==> src/rtl/audio_pkg.sv <==
// Shared constants and frame helpers for the I2S audio output stage.
package audio_pkg;

    localparam int I2S_SLOT_BITS  = 32;
    localparam int I2S_WORD_W     = 24;
    localparam int I2S_FRAME_BITS = 64;
    localparam int I2S_PAD_W      = I2S_SLOT_BITS - I2S_WORD_W;

    localparam logic [5:0] I2S_BITCNT_RST = 6'd63;

    typedef logic [I2S_WORD_W-1:0]     dac_word_t;
    typedef logic [I2S_FRAME_BITS-1:0] frame_t;

    // Each 32-bit slot holds a left-justified 24-bit word followed by zero padding.
    function automatic frame_t pack_frame(dac_word_t left_word, dac_word_t right_word);
        return {left_word, {I2S_PAD_W{1'b0}}, right_word, {I2S_PAD_W{1'b0}}};
    endfunction

endpackage

==> src/rtl/audio_sample_conv.sv <==
// Converts one signed PSG sample to a 24-bit DAC word (sign-extend, gain shift, reduce).
// Define AUDIO_I2S_SATURATE_EN to clamp overflowing values instead of wrapping them.
module audio_sample_conv
    import audio_pkg::*;
#(
    parameter int IN_W       = 19,
    parameter int GAIN_SHIFT = 5
) (
    input  logic [IN_W-1:0]       sample_i,
    output logic [I2S_WORD_W-1:0] word_o
);

`ifdef AUDIO_I2S_SATURATE_EN
    localparam int EXT_W = I2S_WORD_W + GAIN_SHIFT;

    logic signed [EXT_W-1:0] shifted;
    logic [EXT_W-I2S_WORD_W:0] top_bits;

    // The value fits in 24 bits only when everything above bit 22 is a copy of the sign.
    always_comb begin
        shifted  = EXT_W'($signed(sample_i)) <<< GAIN_SHIFT;
        top_bits = shifted[EXT_W-1:I2S_WORD_W-1];
        if ((top_bits == '0) || (top_bits == '1)) begin
            word_o = shifted[I2S_WORD_W-1:0];
        end else if (shifted[EXT_W-1]) begin
            word_o = 24'h800000;
        end else begin
            word_o = 24'h7FFFFF;
        end
    end
`else
    assign word_o = I2S_WORD_W'($signed(sample_i)) << GAIN_SHIFT;
`endif

endmodule

==> src/rtl/audio_i2s_out.sv <==
// I2S transmitter that paces the PSG with a per-frame next_sample strobe and serialises its L/R mix.
// Overflow handling of the gain stage follows AUDIO_I2S_SATURATE_EN (see audio_sample_conv).
module audio_i2s_out
    import audio_pkg::*;
#(
    parameter int CLK_DIV    = 4,
    parameter int IN_W       = 19,
    parameter int GAIN_SHIFT = 5
) (
    input  logic            clk,
    input  logic            rst,
    input  logic [IN_W-1:0] left_in,
    input  logic [IN_W-1:0] right_in,
    output logic            next_sample,
    output logic            i2s_bck,
    output logic            i2s_lrck,
    output logic            i2s_data
);

    localparam int DIV_W = (CLK_DIV > 1) ? $clog2(CLK_DIV) : 1;

    logic [DIV_W-1:0] div_cnt_q, div_cnt_d;
    logic [5:0]       bit_cnt_q, bit_cnt_d;
    logic             bck_q, bck_d;
    logic             lrck_q, lrck_d;
    logic             data_q, data_d;
    logic             strobe_q, strobe_d;
    frame_t           frame_q, frame_d;

    dac_word_t        left_word, right_word;
    logic             tick, fall;
    logic [5:0]       bit_next, bit_idx;

    audio_sample_conv #(.IN_W(IN_W), .GAIN_SHIFT(GAIN_SHIFT)) u_conv_left (
        .sample_i (left_in),
        .word_o   (left_word)
    );

    audio_sample_conv #(.IN_W(IN_W), .GAIN_SHIFT(GAIN_SHIFT)) u_conv_right (
        .sample_i (right_in),
        .word_o   (right_word)
    );

    // Everything moves on a bck fall; slot n carries W[64-n], and 64-n mod 64 is just -n.
    always_comb begin
        tick      = (div_cnt_q == DIV_W'(CLK_DIV - 1));
        fall      = tick & bck_q;
        bit_next  = bit_cnt_q + 6'd1;
        bit_idx   = 6'd0 - bit_next;

        div_cnt_d = tick ? '0 : div_cnt_q + 1'b1;
        bck_d     = tick ? ~bck_q : bck_q;
        bit_cnt_d = bit_cnt_q;
        lrck_d    = lrck_q;
        data_d    = data_q;
        strobe_d  = 1'b0;
        frame_d   = frame_q;

        if (fall) begin
            bit_cnt_d = bit_next;
            lrck_d    = bit_next[5];
            if (bit_next == 6'd0) begin
                strobe_d = 1'b1;
                frame_d  = pack_frame(left_word, right_word);
                data_d   = 1'b0;
            end else begin
                data_d   = frame_q[bit_idx];
            end
        end
    end

    always_ff @(posedge clk) begin
        if (rst) begin
            div_cnt_q <= '0;
            bit_cnt_q <= I2S_BITCNT_RST;
            bck_q     <= 1'b0;
            lrck_q    <= 1'b1;
            data_q    <= 1'b0;
            strobe_q  <= 1'b0;
            frame_q   <= '0;
        end else begin
            div_cnt_q <= div_cnt_d;
            bit_cnt_q <= bit_cnt_d;
            bck_q     <= bck_d;
            lrck_q    <= lrck_d;
            data_q    <= data_d;
            strobe_q  <= strobe_d;
            frame_q   <= frame_d;
        end
    end

    assign next_sample = strobe_q;
    assign i2s_bck     = bck_q;
    assign i2s_lrck    = lrck_q;
    assign i2s_data    = data_q;

endmodule

==> config.mk <==
export PLATFORM = ihp-sg13g2
export DESIGN_NAME = audio_i2s_out
export DESIGN_NICKNAME = d
export VERILOG_FILES = /design/src/rtl/audio_pkg.sv /design/src/rtl/audio_sample_conv.sv /design/src/rtl/audio_i2s_out.sv
export SDC_FILE = /design/constraint.sdc
export NUM_CORES = 1
export LEC_CHECK = 0
export BUFFER_PORTS_ARGS = -buffer_cell sg13g2_buf_2
export CAP_MARGIN = 20
export CORE_UTILIZATION = 35
export CTS_CLUSTER_SIZE = 8
export DETAILED_ROUTE_END_ITERATION = 7
export PLACE_DENSITY = 0.64
export RECOVER_POWER = 50
export SETUP_SLACK_MARGIN = 0.5
export SYNTH_ARGS = -nofsm -noshare
export SYNTH_HDL_FRONTEND = slang
export SYNTH_SLANG_ARGS = --single-unit
==> constraint.sdc <==
create_clock -name clk -period 1.35 [get_ports clk]
set_input_delay 0.27 -clock clk [delete_from_list [all_inputs] [get_ports clk]]
set_output_delay 0.27 -clock clk [all_outputs]
set_load 0.01 [all_outputs]
# [Word-level counts from Yosys, hierarchy flattened]
# Cells that the tools add are included.
[totals] output_inout_bits=4 in_bits=40 regBits=50
[classes] n_eq_ne=1 reduce_logical=4 n_lt_le_gt_ge=1 n_mux=4 addsub=3 bitwise=3
[op_table] cell="less-than comparator 6 x 7 -> 1 bit (second input constant)" n=1
[op_table] cell="adder 6 x 1 -> 6 bit (second input constant)" n=1
[op_table] cell="binary-select mux 1 bit (select 6 bit)" n=1
[op_table] cell="zero test 6 bit" n=1
[op_table] cell="subtractor 1 x 6 -> 6 bit (first input constant)" n=1
[op_table] cell="OR reduction 2 bit" n=2
[op_table] cell="two-way mux 1 bit" n=3
[op_table] cell="adder 2 x 1 -> 2 bit (second input constant)" n=1
[op_table] cell="equality test 2 bit (second input constant)" n=1
[op_table] cell="inverter 1 bit" n=2
[op_table] cell="AND reduction 2 bit" n=1
[op_table] cell="bitwise AND 1 bit" n=1

# [Logic depth before layout (Yosys ltp)]
# Gate-level depths: netlist (run 1).
[depth] depth_word=5 mapped_depth=9 ltp_nobuf=5

# [Hierarchy]
# Synthesis (run 1) repeated with hierarchy kept, for this count alone.
[hier_totals] cells_unflattened=339 hier_area_um2=5566.6
[by_module_without_submodules] mod="audio_i2s_out" seq_area_each_um2=2890.3 area_per_inst_um2=5203.7 instances=1 cells_per_inst=289
[by_module_without_submodules] mod="audio_sample_conv" seq_area_each_um2=0.0 area_per_inst_um2=181.4 instances=2 cells_per_inst=25

# [Least setup slack after synthesis (run 1)]
# Ideal clock, no wire load.
[synth_path] path_type="reg2reg" start="register bck_q (netlist: i2s_bck)" end="register frame_q[13]" required_time_ns=1.223 setup_ns=0.127 n_path_buf=3 synth_period_minus_slack_ns=1.184 t_arrival_ns=1.057 setup_slack_ns=0.166 stages_incl_launch_ff=9 cell_sequence="dfrbpq_1 -> nand3_1 -> nor4_2 -> and2_1 -> buf_8 -> buf_8 -> buf_16 -> nand2_2 -> a21oi_2"
[synth_between] elab_chain_cells=2
[synth_lines] item="start, declared" line_no="audio_i2s_out.sv:24" text="logic bck_q, bck_d;"
[synth_lines] item="start signal, assigned" line_no="audio_i2s_out.sv:84" text="bck_q <= bck_d;"
[synth_lines] item="bitwise AND 1 bit" line_no="audio_i2s_out.sv:47" text="fall = tick & bck_q;"
[synth_lines] item="AND reduction 2 bit (no line)"
[synth_lines] item="end signal, assigned" line_no="audio_i2s_out.sv:88" text="frame_q <= frame_d;"
[synth_lines] item="end, declared" line_no="audio_i2s_out.sv:28" text="frame_t frame_q, frame_d;"
# No other way between the ends.
# A chain may end at the register's enable or synchronous reset.

# [Worst setup path after layout (run 1)]
[layout_path] start="register bit_cnt_q[2]" end="register frame_q[49]"
[layout_between] elab_chain_cells=3
[layout_lines] item="start, declared" line_no="audio_i2s_out.sv:23" text="logic [5:0] bit_cnt_q, bit_cnt_d;"
[layout_lines] item="start signal, assigned" line_no="audio_i2s_out.sv:83" text="bit_cnt_q <= bit_cnt_d;"
[layout_lines] item="adder 6 x 1 -> 6 bit" line_no="audio_i2s_out.sv:48" text="bit_next = bit_cnt_q + 6'd1;"
[layout_lines] item="zero test 6 bit" line_no="audio_i2s_out.sv:62" text="if (bit_next == 6'd0) begin"
[layout_lines] item="AND reduction 2 bit (no line)"
# No other way between the ends.

==> metrics.cfg, run 1 <==
[status]
status=finished, final reports clean

[placed_design]
portBuffers=43
gp_congestion=0.471
dp_cells=357
place.detailed.hpwl_mm=6.13

[cts]
clk_latency_ns=0.23
cts_buffers=9
h-tree-depth=3
path_clk_slew_ns=0.05
clock_path_buffers=2
root_buffer=buf_4
cts.sink_count=49
cts_tree=done

[sta]
period_needed_ns=1.17
period_share=0.869
worstMarginPinSlew_ns=0.219
final.setup.tns_ns=0
rsz0062_at_grt=true
skew_ns=0.00423
drv_fanout=0
final-setup-viol-count=0
timing.fmax_ghz=0.852
relSlewSlack=0.913
final_hold_viol_count=0
final-max-slew-violation-count=0

[yosys]
synth-warning-count=1
synthesis.area_um2=4550
synth_area_per_cell_um2=18.0
synth-xor-area-share=0.00958
synth-seq-area-share=0.528
synth_flop_cell=dfrbpq_1
muxShareOfSynthArea=0.0822
synth_compound_area_frac=0.116
yosys_register_bits=49
ys_types=30
synthSimpleGateAreaFrac=0.200
syn_inst=252
synth_comb_area_leader=simple AND/OR/NAND/NOR gates

[floorplanning]
nWellTaps=0
fp.dieW_um=149
row_count=29
io_pins=44
die_area_um2=22200
start_util=0.366
fp.coreArea_um2=12400
dieHeight_um=149

[flow_run]
max_cap_violations=0

[route]
via_count=1996
wl_mm=8.32
via_per_inst=5.08
drcViolationCount=0
drt_first_pass_iters=6
antenna_left=0
drt-initial-drc-count=63
routedWlPerCell_um=21.2

[layout]
instances_no_fill=393
final_nets=428
n_antenna_cell=0
drive_gt1_frac=0.364
areaGrowthSynthToFinish_pct=38.8

[global_routing]
grt_pass1_vias=2093
grt_usage=0.0525
grt_pass1_wl_mm=13.0
antenna_found_initial=0
grt_max_degree=9
grt_remaining_overflow=0

[min_path]
hold_end=frame_q[20]
min_path_type=in2reg
min_path_cells=3
min_from=right_in[7]

[critical_path]
worst-path-max-fanout=7
end_kind=register
cp-start-kind=register
crit_arrival_ns=1.28
reg2reg_from=bit_cnt_q[2]
reg2reg_depth=8
required_ns=1.46
reg2reg_to=frame_q[49]
rrSetupSlack_ns=0.18
critPathKind=reg2reg

[pwr]
p_leak_nw=422
p_per_area_nw_per_um2=424
power_w=0.00268
vdd.ir_drop.worst_mv=4.16

-- cells in the mapped netlist, types with 4 or more instances --
| library cell | n | area share |
|---|---|---|
| nand2_2 | 10 | 0.024 |
| nand2_1 | 70 | 0.11 |
| nor2_1 | 10 | 0.016 |
| buf_8 | 4 | 0.021 |
| and2_1 | 4 | 0.0080 |
| buf_1 | 11 | 0.018 |
| a21oi_2 | 10 | 0.032 |
| dfrbpq_1 | 49 | 0.53 |
| o21ai_1 | 5 | 0.010 |
| inv_1 | 5 | 0.0060 |
| mux2_1 | 8 | 0.032 |
| a21oi_1 | 31 | 0.062 |
| mux4_1 | 6 | 0.050 |
-- where the power goes --
group / switching, W / internal (W)
registers: 0.00000520 / 0.00195
clock network: 0.000333 / 0.000262
logic: 0.0000648 / 0.0000632
-- how the worst max path moves through the flow --
stage,startpoint,to,slack [ns],cells past startpoint
finish,bit_cnt_q[2],frame_q[49],0.18,8
CTS,i2s_bck,i2s_data,0.26,8
global route,i2s_bck,frame_q[49],0.11,8
floorplan,bit_cnt_q[0],frame_q[13],0.23,9
global placement,bit_cnt_q[0],i2s_data,0.11,6
detailed placement,bit_cnt_q[0],bit_cnt_q[2],0.10,6
-- flip-flops by register name, indices dropped and copies added, names as in the netlist --
signal	cells
bit_cnt_q	6
div_cnt_q	2
frame_q	38
i2s_bck	1
i2s_data	1
next_sample	1
-- cell usage in the layout (no fill, tap or decap), types with 4 or more instances in the layout --
cell type / n
inv_1: 12
buf_1: 31
buf_2: 42
dfrbpq_2: 4
o21ai_1: 5
buf_16: 9
a21oi_1: 23
mux4_1: 6
a21oi_2: 18
tiehi: 49
mux2_1: 8
nand2_1: 36
nor2_1: 9
buf_8: 12
buf_4: 11
nand2_2: 44
dfrbpq_1: 45
-- cell families (layout without fill, tap and decap cells) --
group,count (synthesis),count (layout)
simple gates,111,111
mux,14,14
xor+xnor,3,3
compound gates,50,50
buf+inv,24,117
flops,49,49
other cells,1,49
-- layout make-up --
class	instances	area [um^2]
fill	711	6110
sequential	49	2410
multi-input combinational	178	2030
timing repair buffer	96	1330
tie	49	356
clock buffer	9	131
clock inverter	7	38.1
inverter	5	27.2
-- metal layers --
layer   vias up  global-route usage  wire [um]  share of wire
Metal1     1126                   -          -              -
Metal2      845               0.137       4720           0.57
Metal3       25              0.0792       3450           0.41
Metal4        0                   0        149          0.018
Metal5        -                   0          0              0
-- worst max-delay path, stage by stage, from the launching register on --
cell,delay (ns)
dfrbpq_2,0.20
nand3_1,0.15
nor4_2,0.13
buf_1,0.12
nand2_1,0.13
buf_8,0.13
buf_16,0.08
nand2_1,0.04
a21oi_1,0.06
-- per-stage QoR --
step                      hold slack [ns]  instance area (um^2)   util  setup WS [ns]
after floorplan                     0.261                  4940      -          0.234
after global placement              0.272                  5360  0.431          0.108
after detailed placement            0.275                  5360  0.431          0.101
after CTS                           0.189                  6050  0.488          0.262
after global routing                0.175                  6310  0.508          0.107
final                               0.206                  6310  0.508          0.176
-- repair_timing --
item / CTS / global route
resized for setup: 69 / 37
pin swaps: 29 / 16
hold buffers: 0 / 0
setup endpoints to repair: 47 / 49
setup buffers: 14 / 6
No activity file was read; power rests on OpenSTA's default activity.
==> inputs of run 2 (changes only) <==
--- a/config.mk
+++ b/config.mk
@@ -5,7 +5,7 @@
 export SDC_FILE = /design/constraint.sdc
 export NUM_CORES = 1
 export LEC_CHECK = 0
-export BUFFER_PORTS_ARGS = -buffer_cell sg13g2_buf_2
+export BUFFER_PORTS_ARGS = -buffer_cell sg13g2_buf_4
 export CAP_MARGIN = 20
 export CORE_UTILIZATION = 35
 export CTS_CLUSTER_SIZE = 8
==> run 2 against run 1 <==
Utilization grew 2.7 points. Hold slack lost 0.0054 ns. Die area is the same. Clock skew is essentially flat. Critical path type unchanged.
==> metrics.cfg, run 2 (synthesis results as in run 1) <==
[route]
routedWlPerCell_um=22.0  ; was 21.2 um
wl_mm=8.64  ; was 8.32 mm
drt_first_pass_iters=4  ; was 6
antenna_left=0  ; unchanged
drcViolationCount=0  ; unchanged
via_per_inst=5.12  ; was 5.08
drt-initial-drc-count=81  ; was 63
via_count=2008  ; was 1,996

[layout]
largest_reg_flops=38  ; unchanged
n_antenna_cell=0  ; unchanged
nFillCells=682  ; was 711
final_cell_mix=62 x nand2_2, 49 x tiehi, 47 x buf_4, 44 x dfrbpq_1, 30 x a21oi_2  ; was 49 x tiehi, 45 x dfrbpq_1, 44 x nand2_2, 42 x buf_2, 36 x nand2_1
instances_no_fill=392  ; was 393
final_nets=427  ; was 428
layout_commonest_cell=nand2_2  ; was tiehi
areaGrowthSynthToFinish_pct=46.1  ; was 38.8%
top_regs=frame_q x38, bit_cnt_q x6, div_cnt_q x2  ; unchanged
largest-register=frame_q  ; unchanged
drive_gt1_frac=0.449  ; was 0.364

[floorplanning]
fp.coreArea_um2=12400  ; unchanged
io_pins=44  ; unchanged
fp.dieW_um=149  ; unchanged
dieHeight_um=149  ; unchanged
nWellTaps=0  ; unchanged
start_util=0.366  ; unchanged
row_count=29  ; unchanged
die_area_um2=22200  ; unchanged

[critical_path]
cp-endpoint=frame_q[26]  ; was frame_q[49]
critPathKind=reg2reg  ; unchanged
slowest_delay_ns=0.21  ; was 0.20 ns
worst-path-max-fanout=7  ; unchanged
critical_path_depth=8  ; unchanged
crit_arrival_ns=1.30  ; was 1.28 ns
rrSetupSlack_ns=0.16  ; was 0.18 ns
reg2reg_from=div_cnt_q[0]  ; was bit_cnt_q[2]
path_delay_family=simple AND/OR/NAND/NOR gates  ; unchanged
crit_start=div_cnt_q[0]  ; was bit_cnt_q[2]
end_kind=register  ; unchanged
path_buf_inv=3  ; unchanged
cp-start-kind=register  ; unchanged
reg2reg_to=frame_q[26]  ; was frame_q[49]
required_ns=1.46  ; about the same
slowest_stage=nor4_1  ; was dfrbpq_2
reg2reg_depth=8  ; unchanged
crit_chain=nand3_1, nor4_1, buf_1, nand2_2, buf_8, buf_16, nand2_1, a21oi_1  ; was nand3_1, nor4_2, buf_1, nand2_1, buf_8, buf_16, nand2_1, a21oi_1

[pwr]
vdd.ir_drop.worst_mv=5.36  ; was 4.16 mV
p_per_area_nw_per_um2=407  ; was 424 nW/um^2
power_w=0.00270  ; was 0.00268 W
p_leak_nw=412  ; was 422 nW

[global_routing]
grt_pass1_wl_mm=13.3  ; was 13.0 mm
grt_max_degree=9  ; unchanged
grt_usage=0.0538  ; was 0.0525
antenna_found_initial=0  ; unchanged
grt_pass1_vias=2163  ; was 2,093
grt_remaining_overflow=0  ; unchanged

[flow_run]
max_cap_violations=0  ; unchanged

[sta]
final.setup.tns_ns=0  ; unchanged
timing.fmax_ghz=0.839  ; was 0.852 GHz
drv_fanout=0  ; unchanged
rsz0062_at_grt=true  ; unchanged
skew_ns=0.00455  ; was 0.00423 ns
final-setup-viol-count=0  ; unchanged
relSlewSlack=0.898  ; was 0.913
final_hold_viol_count=0  ; unchanged
period_share=0.883  ; was 0.869
final-max-slew-violation-count=0  ; unchanged
worstMarginPinSlew_ns=0.257  ; was 0.219 ns
period_needed_ns=1.19  ; was 1.17 ns

[placed_design]
gp_congestion=0.472  ; was 0.471
place.detailed.hpwl_mm=6.24  ; was 6.13 mm
dp_cells=356  ; was 357
portBuffers=43  ; unchanged

[cts]
path_clk_slew_ns=0.05  ; about the same
cts.sink_count=49  ; unchanged
clock_path_buffers=2  ; unchanged
hold_buffers=0  ; unchanged
clk_latency_ns=0.23  ; about the same
cts_buffers=9  ; unchanged
root_buffer=buf_4  ; unchanged
h-tree-depth=3  ; unchanged
cts_tree=done  ; unchanged

[min_path]
min_from=left_in[10]  ; was right_in[7]
min_path_type=in2reg  ; unchanged

[status]
status=finished, final reports clean  ; unchanged

[run 2: cell types whose count changed in the layout (fill, tap and decap cells not counted), moves of 2 or more]
cell     change
a21oi_1     -12
buf_2       -38
buf_4       +36
nand2_1     -18
buf_16       -2
buf_8        +5
nand2_2     +18
a21oi_2     +12
buf_1        -3
[run 2: worst register-to-register path: cells and delay by family (launching register included)]
kind	cells	stage delay, ns
flip-flops	1	0.20
AND/OR/NAND/NOR	4	0.47
buffers and inverters	3	0.34
AO/OA/AOI/OAI	1	0.05
[run 2: stage by stage]
step | util | setup slack (ns) | hold WS, ns | instance area, um^2
after CTS | 0.523 | 0.247 | 0.190 | 6500
after detailed placement | 0.447 | 0.121 | 0.277 | 5550
after global routing | 0.535 | 0.0998 | 0.175 | 6640
final | 0.535 | 0.158 | 0.200 | 6640
after global placement | 0.447 | 0.119 | 0.279 | 5550
after floorplan | - | 0.234 | 0.261 | 4940
[run 2: area by class of cell]
type / instances / area [um^2] / share of cell area
flip-flops and latches: 49 / 2410 / 0.363
multi-input cells: 178 / 2160 / 0.325
repair buffers: 95 / 1520 / 0.229
tie cells: 49 / 356 / 0.0535
clock buffers: 9 / 131 / 0.0197
clock inverters: 7 / 38.1 / 0.00573
inverters: 5 / 29.0 / 0.00437
[run 2: worst min-delay path by stage]
stage	endpoint	cells after the start
6_report	frame_q[55]	3
5_1_grt	frame_q[55]	3
4_1_cts	frame_q[55]	3
3_5_place_dp	div_cnt_q[0]	1
3_3_place_gp	div_cnt_q[0]	1
2_1_floorplan	div_cnt_q[0]	1
[run 2: power breakdown]
group / switching (W) / internal (W)
clock network: 0.000334 / 0.000262
registers: 0.00000573 / 0.00195
logic: 0.0000707 / 0.0000840
[run 2: layer usage]
metal	routed length, um	share of wire	global-route usage
Metal5	0	0	0
Metal4	155	0.018	0
Metal3	3440	0.40	0.0781
Metal2	5040	0.58	0.145
[run 2: timing repair]
item | 4_1_cts | 5_1_grt
resized for setup | 109 | 29
setup buffers | 15 | 5
pin swaps | 36 | 26
endpoints found under the setup margin | 47 | 47
==> inputs of run 3 (changes only) <==
--- a/config.mk
+++ b/config.mk
@@ -8,10 +8,11 @@
 export BUFFER_PORTS_ARGS = -buffer_cell sg13g2_buf_4
 export CAP_MARGIN = 20
 export CORE_UTILIZATION = 35
+export CTS_CLUSTER_DIAMETER = 80
 export CTS_CLUSTER_SIZE = 8
 export DETAILED_ROUTE_END_ITERATION = 7
 export PLACE_DENSITY = 0.64
-export RECOVER_POWER = 50
+export RECOVER_POWER = 100
 export SETUP_SLACK_MARGIN = 0.5
 export SYNTH_ARGS = -nofsm -noshare
 export SYNTH_HDL_FRONTEND = slang
==> run 3 against run 2 <==
Worst setup slack got worse by 0.0077 ns. Fmax decreased by 0.64%. Routed wire length fell by 0.35%. Critical path depth unchanged. Register-to-register slack hardly changed. Sequential cell count unchanged. Clock power shrank 0.7%. Highest routed layer unchanged. Non-clock buffer count unchanged. Critical path type unchanged. Largest power group unchanged. Sequential power about the same.
==> metrics.cfg, run 3 (synthesis results as in run 1) <==
[status]
status=finished, final reports clean  ; unchanged

[sta]
rsz0062_at_grt=true  ; unchanged
worstMarginPinSlew_ns=0.230  ; was 0.257 ns
final.setup.tns_ns=0  ; unchanged
timing.fmax_ghz=0.834  ; was 0.839 GHz
relSlewSlack=0.908  ; was 0.898
period_share=0.889  ; was 0.883
period_needed_ns=1.20  ; was 1.19 ns
skew_ns=0.00488  ; was 0.00455 ns
final-setup-viol-count=0  ; unchanged
final-max-slew-violation-count=0  ; unchanged
drv_fanout=0  ; unchanged
final_hold_viol_count=0  ; unchanged

[floorplanning]
fp.dieW_um=149  ; unchanged
nWellTaps=0  ; unchanged
io_pins=44  ; unchanged
fp.coreArea_um2=12400  ; unchanged
dieHeight_um=149  ; unchanged
row_count=29  ; unchanged
die_area_um2=22200  ; unchanged
start_util=0.366  ; unchanged

[cts]
clk_latency_ns=0.23  ; about the same
hold_buffers=0  ; unchanged
cts_buffers=9  ; unchanged
h-tree-depth=3  ; unchanged
root_buffer=buf_4  ; unchanged
cts.sink_count=49  ; unchanged
path_clk_slew_ns=0.05  ; about the same
cts_tree=done  ; unchanged
clock_path_buffers=2  ; unchanged

[placed_design]
portBuffers=43  ; unchanged
placed_cell_area_um2=5550  ; unchanged
place.detailed.hpwl_mm=6.24  ; unchanged
gp_congestion=0.472  ; unchanged

[critical_path]
end_kind=register  ; unchanged
cp-start-kind=register  ; unchanged
critPathKind=reg2reg  ; unchanged
rrSetupSlack_ns=0.15  ; was 0.16 ns
crit_arrival_ns=1.31  ; was 1.30 ns
required_ns=1.46  ; about the same
worst-path-max-fanout=6  ; was 7

[layout]
fin_area_um2=6550  ; was 6640 um^2
drive_gt1_frac=0.398  ; was 0.449
final_nets=427  ; unchanged
layout_commonest_cell=nand2_2  ; unchanged
areaGrowthSynthToFinish_pct=44.1  ; was 46.1%
largest_reg_flops=38  ; unchanged
largest-register=frame_q  ; unchanged
n_antenna_cell=0  ; unchanged
top_regs=frame_q x38, bit_cnt_q x6, div_cnt_q x2  ; unchanged
final_cell_mix=53 x nand2_2, 49 x tiehi, 47 x buf_4, 44 x dfrbpq_1, 29 x buf_1  ; was 62 x nand2_2, 49 x tiehi, 47 x buf_4, 44 x dfrbpq_1, 30 x a21oi_2
nFillCells=695  ; was 682

[pwr]
vdd.ir_drop.worst_mv=5.37  ; was 5.36 mV
p_leak_nw=414  ; was 412 nW
p_per_area_nw_per_um2=412  ; was 407 nW/um^2
pwr-share-clk=0.219  ; was 0.220
p_seq_frac=0.724  ; was 0.723
switchingPower_w=0.000403  ; was 0.000410 W
comb_power_share=0.057  ; about the same
sw_frac_of_total=0.149  ; was 0.152
power.internal_w=0.00229  ; about the same

[route]
drt-initial-drc-count=76  ; was 81
antenna_left=0  ; unchanged
routedWlPerCell_um=22.0  ; about the same
drt_first_pass_iters=4  ; unchanged
via_per_inst=5.12  ; about the same
wl_mm=8.61  ; was 8.64 mm
drcViolationCount=0  ; unchanged
via_count=2007  ; was 2,008

[global_routing]
grt_pass1_vias=2163  ; unchanged
antenna_found_initial=0  ; unchanged
grt_usage=0.0538  ; unchanged
grt_remaining_overflow=0  ; unchanged
grt_max_degree=9  ; unchanged
grt_pass1_wl_mm=13.3  ; unchanged

[min_path]
min_path_type=in2reg  ; unchanged

[flow_run]
max_cap_violations=0  ; unchanged

[run 3: cell types whose count changed in the layout (fill, tap and decap cells not counted)]
cell,before,now
nor4_1,2,3
a21oi_2,30,21
nor4_2,1,0
nand2_1,18,27
nand2_2,62,53
buf_2,4,3
a21oi_1,11,20
buf_1,28,29
[run 3: layer usage]
layer / vias to the layer above / global-route usage / routed length, um
Metal1: 1121 / - / -
Metal2: 868 / 0.145 / 5020
Metal3: 18 / 0.0781 / 3450
Metal4: 0 / 0 / 143
Metal5: - / 0 / 0
[run 3: path summary, 6_finish.rpt]
check | startpoint | to | depth (start not counted)
max | div_cnt_q[0] | frame_q[16] | 8
max reg2reg | div_cnt_q[0] | frame_q[16] | 8
min | left_in[10] | frame_q[55] | 3
min reg2reg | i2s_data | i2s_data | 2
[run 3: repair_timing]
action | in CTS | in global routing
resized for setup | 109 | 29
setup buffers | 15 | 5
setup endpoints to repair | 47 | 47
pin swaps | 36 | 26
[run 3: power groups by stage]
stage                     Clock, W  Combinational (W)  Sequential, W
after global placement           0           0.000125        0.00198
after floorplan                  0          0.0000508        0.00198
after detailed placement         0           0.000125        0.00198
final                     0.000591           0.000152        0.00195
after CTS                 0.000613           0.000149        0.00195
after global routing      0.000676           0.000166        0.00195
[run 3: layout make-up]
cell class | count | area [um^2] | share of cell area
clock buffer | 9 | 131 | 0.0199
timing repair buffer | 95 | 1520 | 0.232
sequential | 49 | 2410 | 0.368
multi-input combinational | 178 | 2060 | 0.315
inverter | 5 | 29.0 | 0.00443
tie | 49 | 356 | 0.0543
clock inverter | 7 | 38.1 | 0.00582
[run 3: worst max-delay path, stage by stage, from the launching register on]
cell,delay [ns]
dfrbpq_1,0.20
nand3_1,0.12
nor4_1,0.21
buf_1,0.14
nand2_2,0.10
buf_8,0.12
buf_16,0.08
nand2_1,0.05
a21oi_2,0.06
[run 3: stage by stage]
step	utilization	hold slack, ns	instances	total power [W]	worst slack (ns)
2_1_floorplan	-	0.261	300	0.00203	0.234
3_3_place_gp	0.447	0.279	356	0.00211	0.119
3_5_place_dp	0.447	0.277	356	0.00211	0.121
4_1_cts	0.523	0.190	387	0.00272	0.247
5_1_grt	0.527	0.175	392	0.00279	0.0761
6_report	0.527	0.201	392	0.00270	0.150
